This run uses the ASAP7 PDK with modified .lib files. The gates' delay, capacitance and power values were changed, so the results differ from those of the original ASAP7. The other PDK files (.lef, .gds, wire RC) are unchanged.

## src/rtl/mult_share_arbiter.sv

```systemverilog
// Round-robin arbiter sharing one sequential multiplier among NUM_REQ systolic PEs.
// Define ARB_TIMEOUT_EN to add a watchdog that aborts a stuck multiply with result_err.
module mult_share_arbiter #(
  parameter int WORDLENGTH     = 16,
  parameter int NUM_REQ        = 8,
  parameter int TIMEOUT_CYCLES = 63
) (
  input  logic                          clk30x,
  input  logic                          reset,
  input  logic [NUM_REQ-1:0]            req,
  input  logic [NUM_REQ*WORDLENGTH-1:0] opa_bus,
  input  logic [NUM_REQ*WORDLENGTH-1:0] opb_bus,
  output logic [NUM_REQ-1:0]            gnt,
  output logic [WORDLENGTH-1:0]         result,
  output logic [NUM_REQ-1:0]            result_valid,
  output logic                          result_err,
  output logic [WORDLENGTH-1:0]         mult_a,
  output logic [WORDLENGTH-1:0]         mult_b,
  output logic                          mult_start,
  input  logic                          mult_busy,
  input  logic [WORDLENGTH-1:0]         mult_result
);

  localparam int IDX_W = (NUM_REQ > 1) ? $clog2(NUM_REQ) : 1;
  localparam int SUM_W = IDX_W + 1;
  localparam logic [IDX_W-1:0] LAST_IDX = IDX_W'(NUM_REQ - 1);

  typedef enum logic [2:0] {
    IDLE,
    ISSUE,
    WAIT_START,
    WAIT_DONE,
    RETURN
  } state_t;

  state_t                 state;
  logic [IDX_W-1:0]       last_granted;
  logic [IDX_W-1:0]       rr_idx;
  logic                   rr_found;
  logic [SUM_W-1:0]       rr_cand;
  logic [WORDLENGTH-1:0]  opa_w [NUM_REQ];
  logic [WORDLENGTH-1:0]  opb_w [NUM_REQ];

  for (genvar i = 0; i < NUM_REQ; i++) begin : g_slice
    assign opa_w[i] = opa_bus[i*WORDLENGTH +: WORDLENGTH];
    assign opb_w[i] = opb_bus[i*WORDLENGTH +: WORDLENGTH];
  end

  function automatic logic [NUM_REQ-1:0] onehot(input logic [IDX_W-1:0] idx);
    onehot      = '0;
    onehot[idx] = 1'b1;
  endfunction

  // Walk candidates from farthest to nearest so the one just after last_granted wins.
  // NOTE: every always_comb output gets a default first so no path can infer a latch.
  always_comb begin
    rr_idx   = last_granted;
    rr_found = 1'b0;
    rr_cand  = '0;
    for (int k = NUM_REQ; k >= 1; k--) begin
      rr_cand = SUM_W'(last_granted) + SUM_W'(k);
      if (rr_cand >= SUM_W'(NUM_REQ)) rr_cand = rr_cand - SUM_W'(NUM_REQ);
      if (req[rr_cand[IDX_W-1:0]]) begin
        rr_idx   = rr_cand[IDX_W-1:0];
        rr_found = 1'b1;
      end
    end
  end

`ifdef ARB_TIMEOUT_EN
  localparam int WD_W = $clog2(TIMEOUT_CYCLES + 1);
  logic [WD_W-1:0] wd_cnt;
  logic            wd_hit;
  assign wd_hit = (wd_cnt >= WD_W'(TIMEOUT_CYCLES - 1));
`else
  assign result_err = 1'b0;
`endif

  // NOTE: state registers use non-blocking assignments so every flop samples pre-edge values.
  always_ff @(posedge clk30x) begin
    if (reset) begin
      state        <= IDLE;
      last_granted <= LAST_IDX;
      gnt          <= '0;
      result_valid <= '0;
      result       <= '0;
      mult_start   <= 1'b0;
      mult_a       <= '0;
      mult_b       <= '0;
`ifdef ARB_TIMEOUT_EN
      wd_cnt       <= '0;
      result_err   <= 1'b0;
`endif
    end else begin
      mult_start   <= 1'b0;
      result_valid <= '0;
      case (state)
        IDLE: begin
          if (rr_found) begin
            // Operands are frozen here and held until the transaction retires.
            last_granted <= rr_idx;
            gnt          <= onehot(rr_idx);
            mult_a       <= opa_w[rr_idx];
            mult_b       <= opb_w[rr_idx];
            mult_start   <= 1'b1;
            state        <= ISSUE;
          end
        end
        ISSUE: begin
`ifdef ARB_TIMEOUT_EN
          wd_cnt <= '0;
`endif
          state <= WAIT_START;
        end
        WAIT_START: begin
          if (mult_busy) state <= WAIT_DONE;
`ifdef ARB_TIMEOUT_EN
          wd_cnt <= wd_cnt + 1'b1;
          if (wd_hit && !mult_busy) begin
            result       <= '0;
            result_err   <= 1'b1;
            result_valid <= onehot(last_granted);
            state        <= RETURN;
          end
`endif
        end
        WAIT_DONE: begin
          if (!mult_busy) begin
            result       <= mult_result;
            result_valid <= onehot(last_granted);
            state        <= RETURN;
          end
`ifdef ARB_TIMEOUT_EN
          wd_cnt <= wd_cnt + 1'b1;
          if (wd_hit && mult_busy) begin
            result       <= '0;
            result_err   <= 1'b1;
            result_valid <= onehot(last_granted);
            state        <= RETURN;
          end
`endif
        end
        RETURN: begin
          gnt   <= '0;
          state <= IDLE;
`ifdef ARB_TIMEOUT_EN
          result_err <= 1'b0;
`endif
        end
        default: state <= IDLE;
      endcase
    end
  end

endmodule

```

## config.mk

```make
export PLATFORM = asap7
export DESIGN_NAME = mult_share_arbiter
export DESIGN_NICKNAME = d
export VERILOG_FILES = /design/src/rtl/mult_share_arbiter.sv
export SDC_FILE = /design/constraint.sdc
export NUM_CORES = 1
export LEC_CHECK = 0
export ABC_AREA = 1
export BC_NLDM_LIB_FILES = /design/modified/asap7sc7p5t_AO_RVT_FF_nldm_211120.lib /design/modified/asap7sc7p5t_INVBUF_RVT_FF_nldm_220122.lib /design/modified/asap7sc7p5t_OA_RVT_FF_nldm_211120.lib /design/modified/asap7sc7p5t_SIMPLE_RVT_FF_nldm_211120.lib /design/modified/asap7sc7p5t_SEQ_RVT_FF_nldm_220123.lib
export BUFFER_PORTS_ARGS = -buffer_cell BUFx4_ASAP7_75t_R
export CELL_PAD_IN_SITES_DETAIL_PLACEMENT = 1
export CELL_PAD_IN_SITES_GLOBAL_PLACEMENT = 2
export CORE_MARGIN = 2.5
export CORE_UTILIZATION = 30
export CORNER = BC
export DETAILED_ROUTE_END_ITERATION = 7
export PLACE_DENSITY_LB_ADDON = 0.2
export SLEW_MARGIN = 20
export SYNTH_ARGS = -nofsm -noshare
export SYNTH_HDL_FRONTEND = slang
export SYNTH_SLANG_ARGS = --single-unit
export TNS_END_PERCENT = 30
```

## constraint.sdc

```tcl
# times in ps, capacitances in fF
create_clock -name clk30x -period 260 [get_ports clk30x]
set_clock_uncertainty 5 [all_clocks]
set_input_delay 13 -clock clk30x [delete_from_list [all_inputs] [get_ports clk30x]]
set_output_delay 13 -clock clk30x [all_outputs]
set_load 5 [all_outputs]
```

## asap7_excerpts/config.mk

```make
# Excerpt of asap7/config.mk
# The design's config.mk overrides what is set with ?=.
export DONT_USE_CELLS          = *x1p*_ASAP7* *xp*_ASAP7*
export DONT_USE_CELLS          += SDF* ICG*
export IO_PLACER_H             ?= M4
export IO_PLACER_V             ?= M5
export MIN_ROUTING_LAYER       ?= M2
export MIN_CLK_ROUTING_LAYER   ?= M4
export MAX_ROUTING_LAYER       ?= M7
```

## asap7_excerpts/tech.lef

```lef
# Excerpt of asap7/lef/asap7_tech_1x_201209.lef
LAYER M1
  TYPE ROUTING ;
  DIRECTION VERTICAL ;
  PITCH 0.036 ;
  WIDTH 0.018 ;
END M1
LAYER M2
  TYPE ROUTING ;
  DIRECTION HORIZONTAL ;
  WIDTH 0.018 ;
  PITCH 0.045 0.036 ;
END M2
LAYER M3
  TYPE ROUTING ;
  DIRECTION VERTICAL ;
  PITCH 0.036 ;
  WIDTH 0.018 ;
END M3
LAYER M4
  TYPE ROUTING ;
  DIRECTION HORIZONTAL ;
  PITCH 0.048 ;
  WIDTH 0.024 ;
END M4
LAYER M5
  TYPE ROUTING ;
  DIRECTION VERTICAL ;
  PITCH 0.048 ;
  WIDTH 0.024 ;
END M5
LAYER M6
  TYPE ROUTING ;
  DIRECTION HORIZONTAL ;
  PITCH 0.064 ;
  WIDTH 0.032 ;
END M6
LAYER M7
  TYPE ROUTING ;
  DIRECTION VERTICAL ;
  PITCH 0.064 ;
  WIDTH 0.032 ;
  TYPE ROUTING ;
  DIRECTION VERTICAL ;
END M7
# Excerpt of asap7/lef/asap7sc7p5t_28_R_1x_220121a.lef
SITE asap7sc7p5t
  CLASS CORE ;
  SIZE 0.054 BY 0.270 ;
END asap7sc7p5t
```

## asap7_excerpts/setRC.tcl

```tcl
# Excerpt of asap7/setRC.tcl
# Resistance in kohm and capacitance in fF, per um of wire. Final timing uses extracted values instead.
set_layer_rc -layer M2 -resistance 4.62311E-02 -capacitance 1.84542E-01
set_layer_rc -layer M3 -resistance 3.63251E-02 -capacitance 1.53955E-01
set_layer_rc -layer M4 -resistance 2.03083E-02 -capacitance 1.89434E-01
set_layer_rc -layer M5 -resistance 1.93005E-02 -capacitance 1.71593E-01
set_layer_rc -layer M6 -resistance 1.18619E-02 -capacitance 1.76146E-01
set_layer_rc -layer M7 -resistance 1.25311E-02 -capacitance 1.47030E-01
set_wire_rc -signal -resistance 3.23151E-02 -capacitance 1.73323E-01
set_wire_rc -clock -resistance 5.13971E-02 -capacitance 1.44549E-01
```

## asap7_excerpts/modified/cells.lib

```liberty
/* modified .lib: these are not the original PDK's values */
/* An excerpt, not the whole library; the values are the modified ones that the flow read. Cells:
   for some kinds of gate, the type with the most instances after synthesis (run 1). Some cells of
   the worst setup path after layout (run 1) are included. Delay tables are given for some arcs of
   that path, cut to the rows and columns near its slews and loads. Where several tables fit an
   arc's edges, the slowest sets its delay; tables that set no delay on this path are left out.
   Further tables are examples, with their first few index points only. Units and nominal
   conditions, the same in each file, are given once. Other cells, attributes and tables are
   omitted. */
/* /design/modified/asap7sc7p5t_AO_RVT_FF_nldm_211120.lib (modified) */
library (asap7sc7p5t_AO_RVT_FF_nldm_211120) {
  delay_model : table_lookup;
  capacitive_load_unit (1,ff);
  leakage_power_unit : "1pW";
  time_unit : "1ps";
  voltage_unit : "1V";
  nom_voltage : 0.77;
  lu_table_template (delay_template_7x7_x1) {
    variable_1 : input_net_transition;
    variable_2 : total_output_net_capacitance;
  }
  cell (AOI21x1_ASAP7_75t_R) {
    area : 0.11664;
    leakage_power () {
      value : 133.308;
    }
    pin (Y) {
      direction : output;
      function : "(!A1 * !B) + (!A2 * !B)";
      timing () {
        related_pin : "A1";
        timing_sense : negative_unate;
        timing_type : combinational;
        cell_rise (delay_template_7x7_x1) {
          index_1 ("5, 10, 20");
          index_2 ("1.44, 2.88, 5.76, 11.52");
          values ( \
            "7.09321, 10.0852, 15.9229, 27.4795", \
            "7.95443, 10.9774, 16.849, 28.4507", \
            "9.39255, 12.7418, 18.6792, 30.3359" \
          );
        }
      }
    }
    pin (A1) {
      direction : input;
      capacitance : 1.28938;
    }
    pin (A2) {
      direction : input;
      capacitance : 1.13336;
    }
    pin (B) {
      direction : input;
      capacitance : 1.29128;
    }
  }
}
/* /design/modified/asap7sc7p5t_INVBUF_RVT_FF_nldm_220122.lib (modified) */
library (asap7sc7p5t_INVBUF_RVT_FF_nldm_211120) {
  lu_table_template (delay_template_7x7_x1) {
    variable_1 : input_net_transition;
    variable_2 : total_output_net_capacitance;
  }
  cell (BUFx2_ASAP7_75t_R) {
    area : 0.0729;
    leakage_power () {
      value : 96.5462;
    }
    pin (Y) {
      direction : output;
      function : "A";
    }
    pin (A) {
      direction : input;
      capacitance : 0.732843;
    }
  }
  cell (BUFx3_ASAP7_75t_R) {
    area : 0.08748;
    pin (Y) {
      direction : output;
      function : "A";
      timing () {
        related_pin : "A";
        timing_sense : positive_unate;
        timing_type : combinational;
        cell_fall (delay_template_7x7_x1) {
          index_1 ("10, 20, 40");
          index_2 ("1.44, 2.88");
          values ( \
            "13.5134, 15.0928", \
            "16.536, 18.1117", \
            "21.0278, 22.7296" \
          );
        }
      }
    }
    pin (A) {
      direction : input;
      capacitance : 0.880762;
    }
  }
  cell (INVx1_ASAP7_75t_R) {
    area : 0.04374;
    leakage_power () {
      value : 40.1179;
    }
    pin (Y) {
      direction : output;
      function : "!A";
      timing () {
        related_pin : "A";
        timing_sense : negative_unate;
        timing_type : combinational;
        cell_rise (delay_template_7x7_x1) {
          index_1 ("5, 10");
          index_2 ("0.72, 1.44, 2.88");
          values ( \
            "4.01549, 5.54232, 8.53211", \
            "5.15819, 6.84248, 9.8188" \
          );
        }
      }
    }
    pin (A) {
      direction : input;
      capacitance : 0.936691;
    }
  }
}
/* /design/modified/asap7sc7p5t_OA_RVT_FF_nldm_211120.lib (modified) */
library (asap7sc7p5t_OA_RVT_FF_nldm_211120) {
  lu_table_template (delay_template_7x7_x1) {
    variable_1 : input_net_transition;
    variable_2 : total_output_net_capacitance;
  }
  power_lut_template (power_template_7x7_x1) {
    variable_1 : input_transition_time;
    variable_2 : total_output_net_capacitance;
  }
  cell (OA21x2_ASAP7_75t_R) {
    area : 0.10206;
    leakage_power () {
      value : 111.289;
    }
    pin (Y) {
      direction : output;
      function : "(A1 * B) + (A2 * B)";
      internal_power () {
        related_pin : "B";
        when : "(!A1 * A2)";
        rise_power (power_template_7x7_x1) {
          index_1 ("5, 10, 20");
          index_2 ("1.44, 2.88, 5.76");
          values ( \
            "0.234366, 0.245212, 0.257298", \
            "0.227998, 0.238124, 0.250852", \
            "0.222864, 0.23011, 0.234574" \
          );
        }
      }
    }
    pin (A1) {
      direction : input;
      capacitance : 0.760579;
    }
    pin (A2) {
      direction : input;
      capacitance : 0.797643;
    }
    pin (B) {
      direction : input;
      capacitance : 0.782675;
    }
  }
  cell (OAI21x1_ASAP7_75t_R) {
    area : 0.11664;
    pin (Y) {
      direction : output;
      function : "(!A1 * !A2) + (!B)";
      timing () {
        related_pin : "B";
        timing_sense : negative_unate;
        timing_type : combinational;
        when : "(!A1 * A2)";
        cell_fall (delay_template_7x7_x1) {
          index_1 ("5, 10, 20, 40");
          index_2 ("0.72, 1.44, 2.88");
          values ( \
            "3.72072, 4.6098, 6.3169", \
            "4.51478, 5.433, 7.13267", \
            "5.60857, 6.80856, 8.83537", \
            "7.02102, 8.58765, 11.2271" \
          );
        }
      }
    }
    pin (A1) {
      direction : input;
      capacitance : 1.52423;
    }
    pin (A2) {
      direction : input;
      capacitance : 1.32707;
    }
    pin (B) {
      direction : input;
      capacitance : 1.69603;
    }
  }
}
/* /design/modified/asap7sc7p5t_SIMPLE_RVT_FF_nldm_211120.lib (modified) */
library (asap7sc7p5t_SIMPLE_RVT_FF_nldm_250407) {
  lu_table_template (delay_template_7x7) {
    variable_1 : input_net_transition;
    variable_2 : total_output_net_capacitance;
  }
  power_lut_template (power_template_7x7) {
    variable_1 : input_transition_time;
    variable_2 : total_output_net_capacitance;
  }
  cell (AND2x2_ASAP7_75t_R) {
    area : 0.08748;
    cell_leakage_power : 83.1644;
    leakage_power () {
      value : 83.1644;
    }
    pin (Y) {
      direction : output;
      function : "(A * B)";
      timing () {
        related_pin : "A";
        timing_sense : positive_unate;
        timing_type : combinational;
        cell_rise (delay_template_7x7) {
          index_1 ("5, 10, 20");
          index_2 ("1.44, 2.88, 5.76");
          values ( \
            "14.0734, 16.4832, 20.6401", \
            "15.0128, 17.4203, 21.5717", \
            "16.6892, 19.1095, 23.2732" \
          );
        }
      }
    }
    pin (A) {
      direction : input;
      capacitance : 0.531595;
    }
    pin (B) {
      direction : input;
      capacitance : 0.54239;
    }
  }
  cell (NAND2x1_ASAP7_75t_R) {
    area : 0.08748;
    cell_leakage_power : 102.962;
    leakage_power () {
      value : 102.962;
    }
    pin (Y) {
      direction : output;
      function : "(!A) + (!B)";
      timing () {
        related_pin : "B";
        timing_sense : negative_unate;
        timing_type : combinational;
        cell_rise (delay_template_7x7) {
          index_1 ("5, 10");
          index_2 ("0.72, 1.44");
          values ( \
            "5.85583, 7.81336", \
            "7.33564, 9.32141" \
          );
        }
      }
    }
    pin (A) {
      direction : input;
      capacitance : 1.13293;
    }
    pin (B) {
      direction : input;
      capacitance : 1.13458;
    }
  }
  cell (NOR2x1_ASAP7_75t_R) {
    area : 0.08748;
    cell_leakage_power : 38.5332;
    leakage_power () {
      value : 38.5332;
    }
    pin (Y) {
      direction : output;
      function : "(!A * !B)";
      internal_power () {
        related_pin : "B";
        rise_power (power_template_7x7) {
          index_1 ("5, 10");
          index_2 ("0.72, 1.44, 2.88");
          values ( \
            "0.617744, 0.63202, 0.643502", \
            "0.601871, 0.61371, 0.629312" \
          );
        }
      }
    }
    pin (A) {
      direction : input;
      capacitance : 1.1766;
    }
    pin (B) {
      direction : input;
      capacitance : 1.19253;
    }
  }
  cell (NOR2x2_ASAP7_75t_R) {
    area : 0.1458;
    pin (Y) {
      direction : output;
      function : "(!A * !B)";
      timing () {
        related_pin : "A";
        timing_sense : negative_unate;
        timing_type : combinational;
        cell_fall (delay_template_7x7) {
          index_1 ("20, 40");
          index_2 ("2.88, 5.76");
          values ( \
            "8.0724, 10.4705", \
            "10.4213, 13.5329" \
          );
        }
      }
    }
    pin (A) {
      direction : input;
      capacitance : 2.27697;
    }
    pin (B) {
      direction : input;
      capacitance : 2.40471;
    }
  }
  cell (TIELOx1_ASAP7_75t_R) {
    area : 0.04374;
    cell_leakage_power : 1.24993;
    leakage_power () {
      value : 1.24993;
    }
    pin (L) {
      direction : output;
      function : "0";
    }
  }
  cell (XOR2x2_ASAP7_75t_R) {
    area : 0.16038;
    cell_leakage_power : 167.183;
    leakage_power () {
      value : 167.183;
    }
    pin (Y) {
      direction : output;
      function : "(A * !B) + (!A * B)";
      timing () {
        related_pin : "A";
        timing_sense : non_unate;
        timing_type : combinational;
        cell_rise (delay_template_7x7) {
          index_1 ("10, 20");
          index_2 ("5.76, 11.52");
          values ( \
            "21.4825, 26.876", \
            "23.2231, 28.618" \
          );
        }
      }
    }
    pin (A) {
      direction : input;
      capacitance : 1.34437;
    }
    pin (B) {
      direction : input;
      capacitance : 1.46035;
    }
  }
}
/* /design/modified/asap7sc7p5t_SEQ_RVT_FF_nldm_220123.lib (modified) */
library (asap7sc7p5t_SEQ_RVT_FF_nldm_220123) {
  lu_table_template (delay_template_7x7) {
    variable_1 : input_net_transition;
    variable_2 : total_output_net_capacitance;
  }
  power_lut_template (passive_power_template_7x1) {
    variable_1 : input_transition_time;
  }
  cell (DFFHQNx1_ASAP7_75t_R) {
    area : 0.2916;
    leakage_power () {
      value : 247.145;
    }
    pin (QN) {
      direction : output;
      function : "IQN";
      timing () {
        related_pin : "CLK";
        timing_sense : non_unate;
        timing_type : rising_edge;
        cell_rise (delay_template_7x7) {
          index_1 ("10, 20, 40");
          index_2 ("1.44, 2.88");
          values ( \
            "36.6883, 41.8686", \
            "39.1638, 44.3372", \
            "42.6901, 47.8617" \
          );
        }
      }
    }
    pin (CLK) {
      direction : input;
      capacitance : 0.694273;
      internal_power () {
        when : "(!D * !QN)";
        fall_power (passive_power_template_7x1) {
          index_1 ("5, 10, 20");
          values ( \
            "0.759136, 0.753008, 0.747554" \
          );
        }
      }
    }
    pin (D) {
      direction : input;
      capacitance : 0.826395;
    }
    ff (IQN,IQNN) {
      clocked_on : "CLK";
      next_state : "!D";
    }
  }
}
```

(results with the modified .lib)
# Use of the excerpt's cells after synthesis (run 1)
# synth_cell_usage
lib_cell	n	total_area_um2
OA21x2	249	25.413
NOR2x1	172	15.047
INVx1	120	5.249
OAI21x1	119	13.880
DFFHQNx1	71	20.704
AOI21x1	60	6.998
BUFx2	49	3.572
AND2x2	40	3.499
BUFx3	20	1.750
NAND2x1	12	1.050
NOR2x2	6	0.875
XOR2x2	3	0.481
TIELOx1	1	0.044
types not in the excerpt (11)	132	15.280
total	1054	113.841

# Worst setup path after layout (run 1), arc by arc
# Extracted parasitics: loads include the wires, and delays are computed at the effective capacitance, not at the whole load.
# layout_launch
path_type	register -> register
launch_clock_arrival_ps	50.8
# layout_path_arcs
lib_cell	pins	edges	input_wire_delay_ps	input_transition_ps	fanout	load_cap_fF	arc_delay_ps
DFFHQNx1	CLK->QN	rise->rise	0.0	21.8	2	2.83	44.4
BUFx6f	A->Y	rise->rise	0.2	24.6	5	13.33	20.6
XOR2x2	A->Y	rise->rise	1.2	18.0	6	9.75	26.1
OAI21x1	B->Y	rise->fall	0.9	23.6	2	2.81	9.1
AOI21x1	A1->Y	fall->rise	0.1	11.7	2	3.50	12.3
NOR2x2	A->Y	rise->fall	0.5	21.6	4	5.42	10.3
BUFx3	A->Y	fall->fall	0.3	12.8	2	2.26	15.2
NAND2x1	B->Y	fall->rise	0.2	7.3	1	0.91	7.0
OA21x2	A2->Y	rise->rise	0.1	10.3	2	2.70	10.9
OAI21x1	B->Y	rise->fall	0.2	7.4	1	1.38	4.9
AOI21x1	A1->Y	fall->rise	0.1	6.4	5	7.48	19.4
BUFx6f	A->Y	rise->rise	0.4	39.3	14	26.88	26.7
OAI21x1	B->Y	rise->fall	5.9	37.7	1	1.91	9.1
AOI21x1	A1->Y	fall->rise	0.3	11.4	1	2.80	10.8
NOR3x1	A->Y	rise->fall	0.7	22.3	1	1.28	7.6
NOR2x1	B->Y	fall->rise	0.1	9.0	1	0.96	4.8
# layout_path_end
arrival_ps	301.1
required_ps	299.2
path_slack_ps	-1.9

(results with the modified .lib)
==> metrics, run 1 <==
weighted congestion reported at the end of routability-driven placement=0.564; number of buffers inserted during clock tree synthesis=9; transition time of the tightest slew-check pin=101 ps; result of the run=complete, but fails checks; Setup Crit Path Kind=flop to flop; global-route wire length before repair=7200 µm; Max Freq=3820 MHz; unrepaired setup endpoints after global routing=true; HPWL reported at the end of detailed placement=3890 µm; post-layout net count=2,263; final number of hold-violating endpoints=0; post-route non-filler standard cell count=2,126; Total Routing Usage GR=9.80%; worst-path maximum fanout=14; share of the yosys chip area belonging to registers=18.2%; worst path setup slack after routing=-1.86 ps; M4 routed wirelength=646 µm; WL final=5600 µm; fraction of final layout cells sized beyond drive strength 1=67.1%; dominant synthesized flop cell=DFFHQNx1; type of element capturing the critical path=flop; Syn Inst Count=1,054; number of placed instances with taps included=1,563; count of unresolved DRC violations after routing=0; grt total ovfl=0; number of storage elements in the synthesis netlist=71; routed length per placed instance=2.64 µm; mean instance size in the synthesized netlist=0.108 µm²; portion of the clock cycle consumed by the worst path in the final layout=101%; initial core utilization=30.5%; total inserted antenna cells=0; most common library cell in the layout ignoring fill and taps=BUFx2; via count of the first global-routing pass=12,300; largest net degree at the start of global routing=49; number of DRC violations after detailed-routing iteration 0=151; via count normalized by instance count=6.39; Syn Std Cell Area=114 µm²; iteration count of the initial detailed-routing pass=4; Routed M3 length=2550 µm; Antenna Violating Nets Remaining=0; CTS clock-pin slew for the worst setup and hold paths=22 ps; Filler Cell Count=3,008; area of the core region=373 µm²; M2 Wirelength=1910 µm; number of ports placed on the die boundary=349; cell at the root of the clock tree=BUFx4; CTS sink count=71; violations in the final reports=negative setup slack; maximum count of clock buffers along a single path=2; CP Data Required Time=299 ps; Startpoint Class=flop; port bufs=347; max-slew violation total from the final report=0; Area Growth Syn to Fin=76.3%; clock latency of the later-clocked register in the worst-skew pair=51 ps; clock tree from TritonCTS=done; finished layout cell area=201 µm²; proportion of synthesized flip-flops having asynchronous set or reset=0%; overall die height=24.5 µm; H-Tree Depth=3; Die X=24.5 µm; Syn. warnings=1; area enclosed by the die boundary=599 µm²; most frequent cells in the layout=532 x BUFx2, 356 x BUFx4, 249 x OA21x2; Top Layer Used=M5; post-layout min period=262 ps; standard-cell rows=71; critical path arrival=301 ps; Hold WC Path Type=input port to flop; number of violations of the max-capacitance limit=0; number of nets produced by synthesis=1,337; worst slew slack as a fraction of its limit=68.4%; final setup vio count=7; Placed Area=158 µm²; total via count after detailed routing=13,600; library cells used by synthesis=24
==> critical path, stage by stage (launching register included) <==
cell and delay [ps]:
DFFHQNx1 44, BUFx6f 21, XOR2x2 26, OAI21x1 9
AOI21x1 12, NOR2x2 10, BUFx3 15, NAND2x1 7
OA21x2 11, OAI21x1 5, AOI21x1 19, BUFx6f 27
OAI21x1 9, AOI21x1 11, NOR3x1 8, NOR2x1 5
==> per-layer routing <==
metal  track usage (%)  up-vias
M3                18.1      802
M6                   0        0
M2                19.1     7196
M1                   -     5341
M4                5.36      251
M7                   0        -
M5                5.68        0
==> final timing paths <==
path                   start         to  slack, ps  cells past startpoint
max reg2reg  last_granted[0]  mult_a[7]         -2                     15
max          last_granted[0]  mult_a[7]         -2                     15
min reg2reg        mult_b[1]  mult_b[1]         37                      2
min              opa_bus[37]  mult_a[5]          3                      6
==> Yosys cell counts (3+ instances only) <==
library cell	instances	area share [%]
OAI21x1	119	12
DFFHQNx1	71	18
XOR2x2	3	0.42
NAND2x1	12	0.92
BUFx3	20	1.5
BUFx4f	4	0.41
AND3x1	15	1.2
NOR3x1	34	4.8
AO21x1	58	4.5
INVx1	120	4.6
INVx2	3	0.15
OA21x2	249	22
BUFx2	49	3.1
BUFx6f	11	1.4
AND2x2	40	3.1
NOR2x1	172	13
NOR2x2	6	0.77
AOI21x1	60	6.1
==> logic make-up (layout without fill, tap and decap cells) <==
family / after synthesis / count (layout) / share of synthesized area (%)
flops: 71 / 71 / 18.2
xor+xnor: 5 / 5 / 0.704
other cells: 1 / 1 / 0.0384
compound gates: 487 / 487 / 45.2
buf+inv: 210 / 1140 / 11.8
simple gates: 280 / 280 / 24.1
==> cell type report <==
type	instances	area (µm²)	area share (%)
clock buffer	10	1.04	0.516
clock inverter	5	0.394	0.196
inverter	124	5.54	2.76
multi-input combinational	772	80.1	39.9
sequential	71	20.7	10.3
tap	142	4.14	2.06
tie	1	0.0437	0.0218
timing repair buffer	1001	88.7	44.2
==> through the flow <==
step           TNS (ps)  utilization, %  worst slack, ps  hold slack (ps)
2_1_floorplan         0               -             11.5             8.02
3_3_place_gp      -20.2            42.3            -2.18             24.2
3_5_place_dp      -28.1            42.3            -2.37             24.3
4_1_cts          -0.143            48.9           -0.143            -18.9
5_1_grt            -172            53.9            -8.33          -0.0183
6_report          -7.38            53.9            -1.86             3.03
==> state kept, by name (all words and copies together), names as in the netlist <==
signal,flops
result_valid,8
mult_a,16
gnt,8
last_granted,3
mult_b,16
state,3
result,16
mult_start,1
==> what timing repair did <==
item,4_1_cts,5_1_grt
cloned,0,5
pin swaps,0,7
resized for setup,1,31
endpoints found under the setup margin,5,38
hold buffers,316,218
setup buffers,0,11
hold endpoints to repair,52,33
Power of run 1 is not shown: default switching activity piles up to over one toggle a cycle in this logic, so the estimate is an artifact.
==> inputs of run 2 (changes only) <==
--- a/config.mk
+++ b/config.mk
@@ -14,7 +14,8 @@
 export CORE_UTILIZATION = 30
 export CORNER = BC
 export DETAILED_ROUTE_END_ITERATION = 7
-export PLACE_DENSITY_LB_ADDON = 0.2
+export MAX_ROUTING_LAYER = M5
+export PLACE_DENSITY_LB_ADDON = 0.1
 export SLEW_MARGIN = 20
 export SYNTH_ARGS = -nofsm -noshare
 export SYNTH_HDL_FRONTEND = slang
(results with the modified .lib)
==> metrics, run 2 (synthesis gave the netlist of run 1 again) <==
worst hold slack after final layout=2.70 ps; Max Freq=3730 MHz; CTS clock-pin slew for the worst setup and hold paths=27 ps; total via count after detailed routing=13,900; HPWL reported at the end of detailed placement=4000 µm; Hold WC Path Type=input port to flop; most common library cell in the layout ignoring fill and taps=BUFx2; Setup Crit Path Kind=flop to flop; number of buffers inserted during clock tree synthesis=9; Startpoint Class=flop; count of unresolved DRC violations after routing=0; post-layout min period=268 ps; via count of the first global-routing pass=12,400; clock tree from TritonCTS=done; iteration count of the initial detailed-routing pass=4; result of the run=complete, but fails checks; port bufs=347; Placed Area=159 µm²; most frequent cells in the layout=581 x BUFx2, 358 x BUFx4, 249 x OA21x2; Total Routing Usage GR=13.0%; portion of the clock cycle consumed by the worst path in the final layout=103%; initial core utilization=30.5%; H-Tree Depth=3; critical path arrival=309 ps; maximum count of clock buffers along a single path=2; overall die height=24.5 µm; via count normalized by instance count=6.34; worst-path maximum fanout=13; area of the core region=373 µm²; Filler Cell Count=3,093; cell at the root of the clock tree=BUFx4; worst path setup slack after routing=-7.95 ps; fraction of final layout cells sized beyond drive strength 1=67.8%; grt total ovfl=0; CP Data Required Time=301 ps; global-route wire length before repair=7330 µm; clock latency of the later-clocked register in the worst-skew pair=53 ps; worst slew slack as a fraction of its limit=66.3%; routed length per placed instance=2.63 µm; final number of hold-violating endpoints=0; transition time of the tightest slew-check pin=108 ps; number of ports placed on the die boundary=349; combined flip-flop and latch cell area=20.7 µm²; unrepaired setup endpoints after global routing=true; weighted congestion reported at the end of routability-driven placement=0.626; area enclosed by the die boundary=599 µm²; standard-cell rows=71; type of element capturing the critical path=flop; Antenna Violating Nets Remaining=0; Die X=24.5 µm; WL final=5760 µm; Area Growth Syn to Fin=80.6%; number of DRC violations after detailed-routing iteration 0=120; number of violations of the max-capacitance limit=0; max-slew violation total from the final report=0; violations in the final reports=negative setup slack; post-layout net count=2,326; final setup vio count=32; CTS sink count=71; Top Registers=mult_a x16, mult_b x16, result x16; finished layout cell area=206 µm²; multi-input logic area=79.8 µm²; largest net degree at the start of global routing=38; total inserted antenna cells=0
run 2: changes by cell type in the layout (fill, tap and decap cells not counted), sizes merged:
cell	delta
INV	-1
CKINVDC	+3
BUF	+62
run 2: worst paths after layout:
check	from	cells after the start	slack [ps]	endpoint
worst max-delay path	last_granted[0]	15	-8	mult_a[1]
worst min-delay path	opb_bus[80]	7	3	mult_b[0]
worst max register to register	last_granted[0]	15	-8	mult_a[1]
worst min register to register	mult_b[6]	2	36	mult_b[6]
run 2: metal layers:
layer  up-vias  routed length, µm  GRT usage [%]
M3         744               2690           18.8
M6           0                  0              -
M1        5468                  -              -
M4         249                582           4.75
M5           0                425           5.22
M2        7422               2070           20.4
M7           -                  0              -
run 2: per-stage QoR:
step	setup TNS [ps]	utilization (%)	std cells	setup WS, ps
final	-173	55.2	2190	-7.95
after global placement	-62.1	42.6	1579	-5.91
after detailed placement	-101	42.6	1579	-7.68
after floorplan	0	-	1054	11.5
after global routing	-383	55.2	2190	-14.0
after CTS	-91.7	50.0	1929	-4.91
run 2: cell type report:
| cell class | instances | area share (%) |
|---|---|---|
| timing repair buffer | 1064 | 45.3 |
| multi-input combinational | 772 | 38.8 |
| sequential | 71 | 10.1 |
| inverter | 124 | 2.69 |
| tap | 142 | 2.01 |
| clock inverter | 7 | 0.681 |
| clock buffer | 9 | 0.447 |
| tie | 1 | 0.0213 |
run 2: worst max-delay path, stage by stage (launching register included):
cell,delay (ps)
DFFHQNx1,45
BUFx6f,21
XOR2x2,27
OAI21x1,9
AOI21x1,13
NOR2x2,9
AOI21x1,11
OAI21x1,8
AOI21x1,24
BUFx6f,24
BUFx6f,19
OA21x2,11
NOR2x1,7
OAI21x1,7
NOR3x1,7
NOR2x1,5
run 2: what timing repair did:
| item | CTS | global route |
|---|---|---|
| setup buffers | 10 | 1 |
| resized for setup | 11 | 9 |
| pin swaps | 27 | 1 |
| hold buffers | 322 | 259 |
| endpoints found under the hold margin | 54 | 32 |
| cloned | 2 | 1 |
| setup endpoints to repair | 19 | 40 |
Power of run 2 is left out for the same reason.
==> inputs of run 3 (changes only) <==
--- a/config.mk
+++ b/config.mk
@@ -5,7 +5,6 @@
 export SDC_FILE = /design/constraint.sdc
 export NUM_CORES = 1
 export LEC_CHECK = 0
-export ABC_AREA = 1
 export BC_NLDM_LIB_FILES = /design/modified/asap7sc7p5t_AO_RVT_FF_nldm_211120.lib /design/modified/asap7sc7p5t_INVBUF_RVT_FF_nldm_220122.lib /design/modified/asap7sc7p5t_OA_RVT_FF_nldm_211120.lib /design/modified/asap7sc7p5t_SIMPLE_RVT_FF_nldm_211120.lib /design/modified/asap7sc7p5t_SEQ_RVT_FF_nldm_220123.lib
 export BUFFER_PORTS_ARGS = -buffer_cell BUFx4_ASAP7_75t_R
 export CELL_PAD_IN_SITES_DETAIL_PLACEMENT = 1
(results with the modified .lib)
==> metrics, run 3 <==
area enclosed by the die boundary=674 µm²; violations in the final reports=negative setup slack; most common library cells after synthesis=339 x AND3x1, 131 x BUFx2, 110 x NAND2x1, 82 x INVx1, 74 x OR4x1; Max Freq=3040 MHz; CTS clock-pin slew for the worst setup and hold paths=22 ps; GR Layer Usage M2=22.0%; most frequent cells in the layout=358 x BUFx4, 338 x AND3x1, 130 x BUFx2; transition time of the tightest slew-check pin=227 ps; WL final=5840 µm; worst-path maximum fanout=76; largest net degree at the start of global routing=102; global-route wire length before repair=8090 µm; total inserted antenna cells=0; clock latency of the later-clocked register in the worst-skew pair=53 ps; proportion of synthesized flip-flops having asynchronous set or reset=0%; unrepaired setup endpoints after global routing=true; dominant synthesized flop cell=DFFHQNx1; launching point of the worst reg2reg path=last_granted[0]; final number of hold-violating endpoints=0; worst slew slack as a fraction of its limit=29.0%; max-slew violation total from the final report=0; number of storage elements in the synthesis netlist=71; combined flip-flop and latch cell area=20.7 µm²; Startpoint Class=flop; cell at the root of the clock tree=BUFx4; via count of the first global-routing pass=13,200; most common library cell in the layout ignoring fill and taps=BUFx4; routed length per placed instance=3.14 µm; Placed Area=170 µm²; Setup Crit Path Kind=flop to flop; r2r worst-path depth=8; M3 Usage GRT=16.8%; number of ports placed on the die boundary=349; share of the synthesized area in the top cell type=22.5%; Syn Inst Count=1,249; area of the core region=429 µm²; H-Tree Depth=3; CTS sink count=71; weighted congestion reported at the end of routability-driven placement=0.619; HPWL reported at the end of detailed placement=4510 µm; CP startpoint=last_granted[0]; fraction of final layout cells sized beyond drive strength 1=46.0%; clock tree from TritonCTS=done; portion of the clock cycle consumed by the worst path in the final layout=126%; cells taking the most area after synthesis=AND3x1 23%, DFFHQNx1 16%, NAND2x1 7.3%; multi-input logic area=97.5 µm²; maximum count of clock buffers along a single path=2; M4 routed wirelength=620 µm; iteration count of the initial detailed-routing pass=4; post-layout util=43.3%; Syn. warnings=1; leading area contributor after synthesis=AND3x1; Total Routing Usage GR=12.6%; critical path arrival=374 ps; Antenna Violating Nets Remaining=0; Filler Cell Count=3,047; library cells used by synthesis=35; grt total ovfl=0; post-layout net count=1,984; number of violations of the max-capacitance limit=0; total negative slack for setup checks=-2581 ps; post-layout min period=329 ps; worst path setup slack after routing=-68.5 ps; overall die height=26.0 µm; Syn Std Cell Area=132 µm²; M2 Wirelength=2350 µm; Area Growth Syn to Fin=41.1%; Top Registers=mult_a x16, mult_b x16, result x16; most used routing layer=M2; total via count after detailed routing=14,300; number of buffers inserted during clock tree synthesis=9; M4 usage=4.46%; number of DRC violations after detailed-routing iteration 0=387; Crit Reg-Reg Endpoint=mult_a[1]; via count normalized by instance count=7.70; CP Data Required Time=305 ps; type of element capturing the critical path=flop; initial core utilization=30.7%; slack of the worst reg-to-reg path=-69 ps; Routed M3 length=2430 µm; share of the yosys chip area belonging to registers=15.7%; port bufs=347; Hold WC Path Type=input port to flop; result of the run=complete, but fails checks; worst setup path end=mult_a[1]; finished layout cell area=186 µm²; final setup vio count=44; count leader, synth=AND3x1; mean instance size in the synthesized netlist=0.105 µm²; number of nets produced by synthesis=1,532; hold path depth=6; Die X=26.0 µm; count of unresolved DRC violations after routing=0; standard-cell rows=76
run 3: cell types whose count changed after synthesis, sizes merged, moves of 41 or more:
cell | previous run | this run
INV | 124 | 82
OR4 | 0 | 74
OR3 | 0 | 50
OA21 | 249 | 26
NAND2 | 13 | 111
NOR2 | 178 | 7
AND3 | 15 | 339
OA211 | 1 | 42
AO21 | 58 | 17
AND4 | 0 | 68
BUF | 86 | 145
OAI21 | 119 | 1
run 3: layer usage:
metal,part of all wire (%),up-vias
M4,11,244
M7,0,-
M1,-,5504
M6,0,0
M5,7.6,0
M3,42,782
M2,40,7771
run 3: how the worst min path moves through the flow:
stage | startpoint | to | slack (ps)
floorplan | mult_result[0] | result[0] | 11
global placement | mult_result[11] | result[11] | 27
detailed placement | mult_result[10] | result[10] | 27
CTS | opb_bus[121] | mult_b[9] | 0.06
global route | mult_busy | state[0] | 0.9
finish | mult_busy | state[0] | 4
run 3: worst max-delay path, cell delays in order, from the launching register on:
cell	delay [ps]
DFFHQNx3	64
BUFx4	48
BUFx4f	49
NAND2x1	23
AOI22x1	8
OR3x1	22
AND3x1	13
AO221x1	22
OA31x2	11
run 3: repair_timing:
| item | in CTS | in global routing |
|---|---|---|
| hold buffers | 127 | 3 |
| cloned | 2 | 9 |
| hold endpoints to repair | 40 | 2 |
| pin swaps | 19 | 45 |
| setup endpoints to repair | 44 | 44 |
| resized for setup | 17 | 36 |
| setup buffers | 1 | 11 |
run 3: per-stage QoR:
step	hold WS, ps	cells	setup slack (ps)
finish	3.86	1857	-68.5
floorplan	11.2	1249	-31.6
global placement	27.4	1689	-63.5
global route	0.872	1857	-81.3
CTS	0.0595	1834	-56.7
detailed placement	27.4	1689	-64.7
run 3: logic make-up after synthesis:
group / synth area share [%]
and+or+nand+nor: 50.2
buffers and inverters: 11.0
AOI/OAI and AO/OA: 22.1
DFF: 15.7
xor gates and xnor gates: 0.985
other: 0.0332
run 3: layout make-up:
| type | count | share of cell area (%) |
|---|---|---|
| multi-input cells | 952 | 52.5 |
| repair buffers | 584 | 31.2 |
| flip-flops and latches | 71 | 11.2 |
| well taps | 152 | 2.38 |
| inverters | 82 | 1.95 |
| clock buffers | 10 | 0.557 |
| clock inverters | 5 | 0.212 |
| tie cells | 1 | 0.0235 |
Power of run 3 is left out for the same reason.
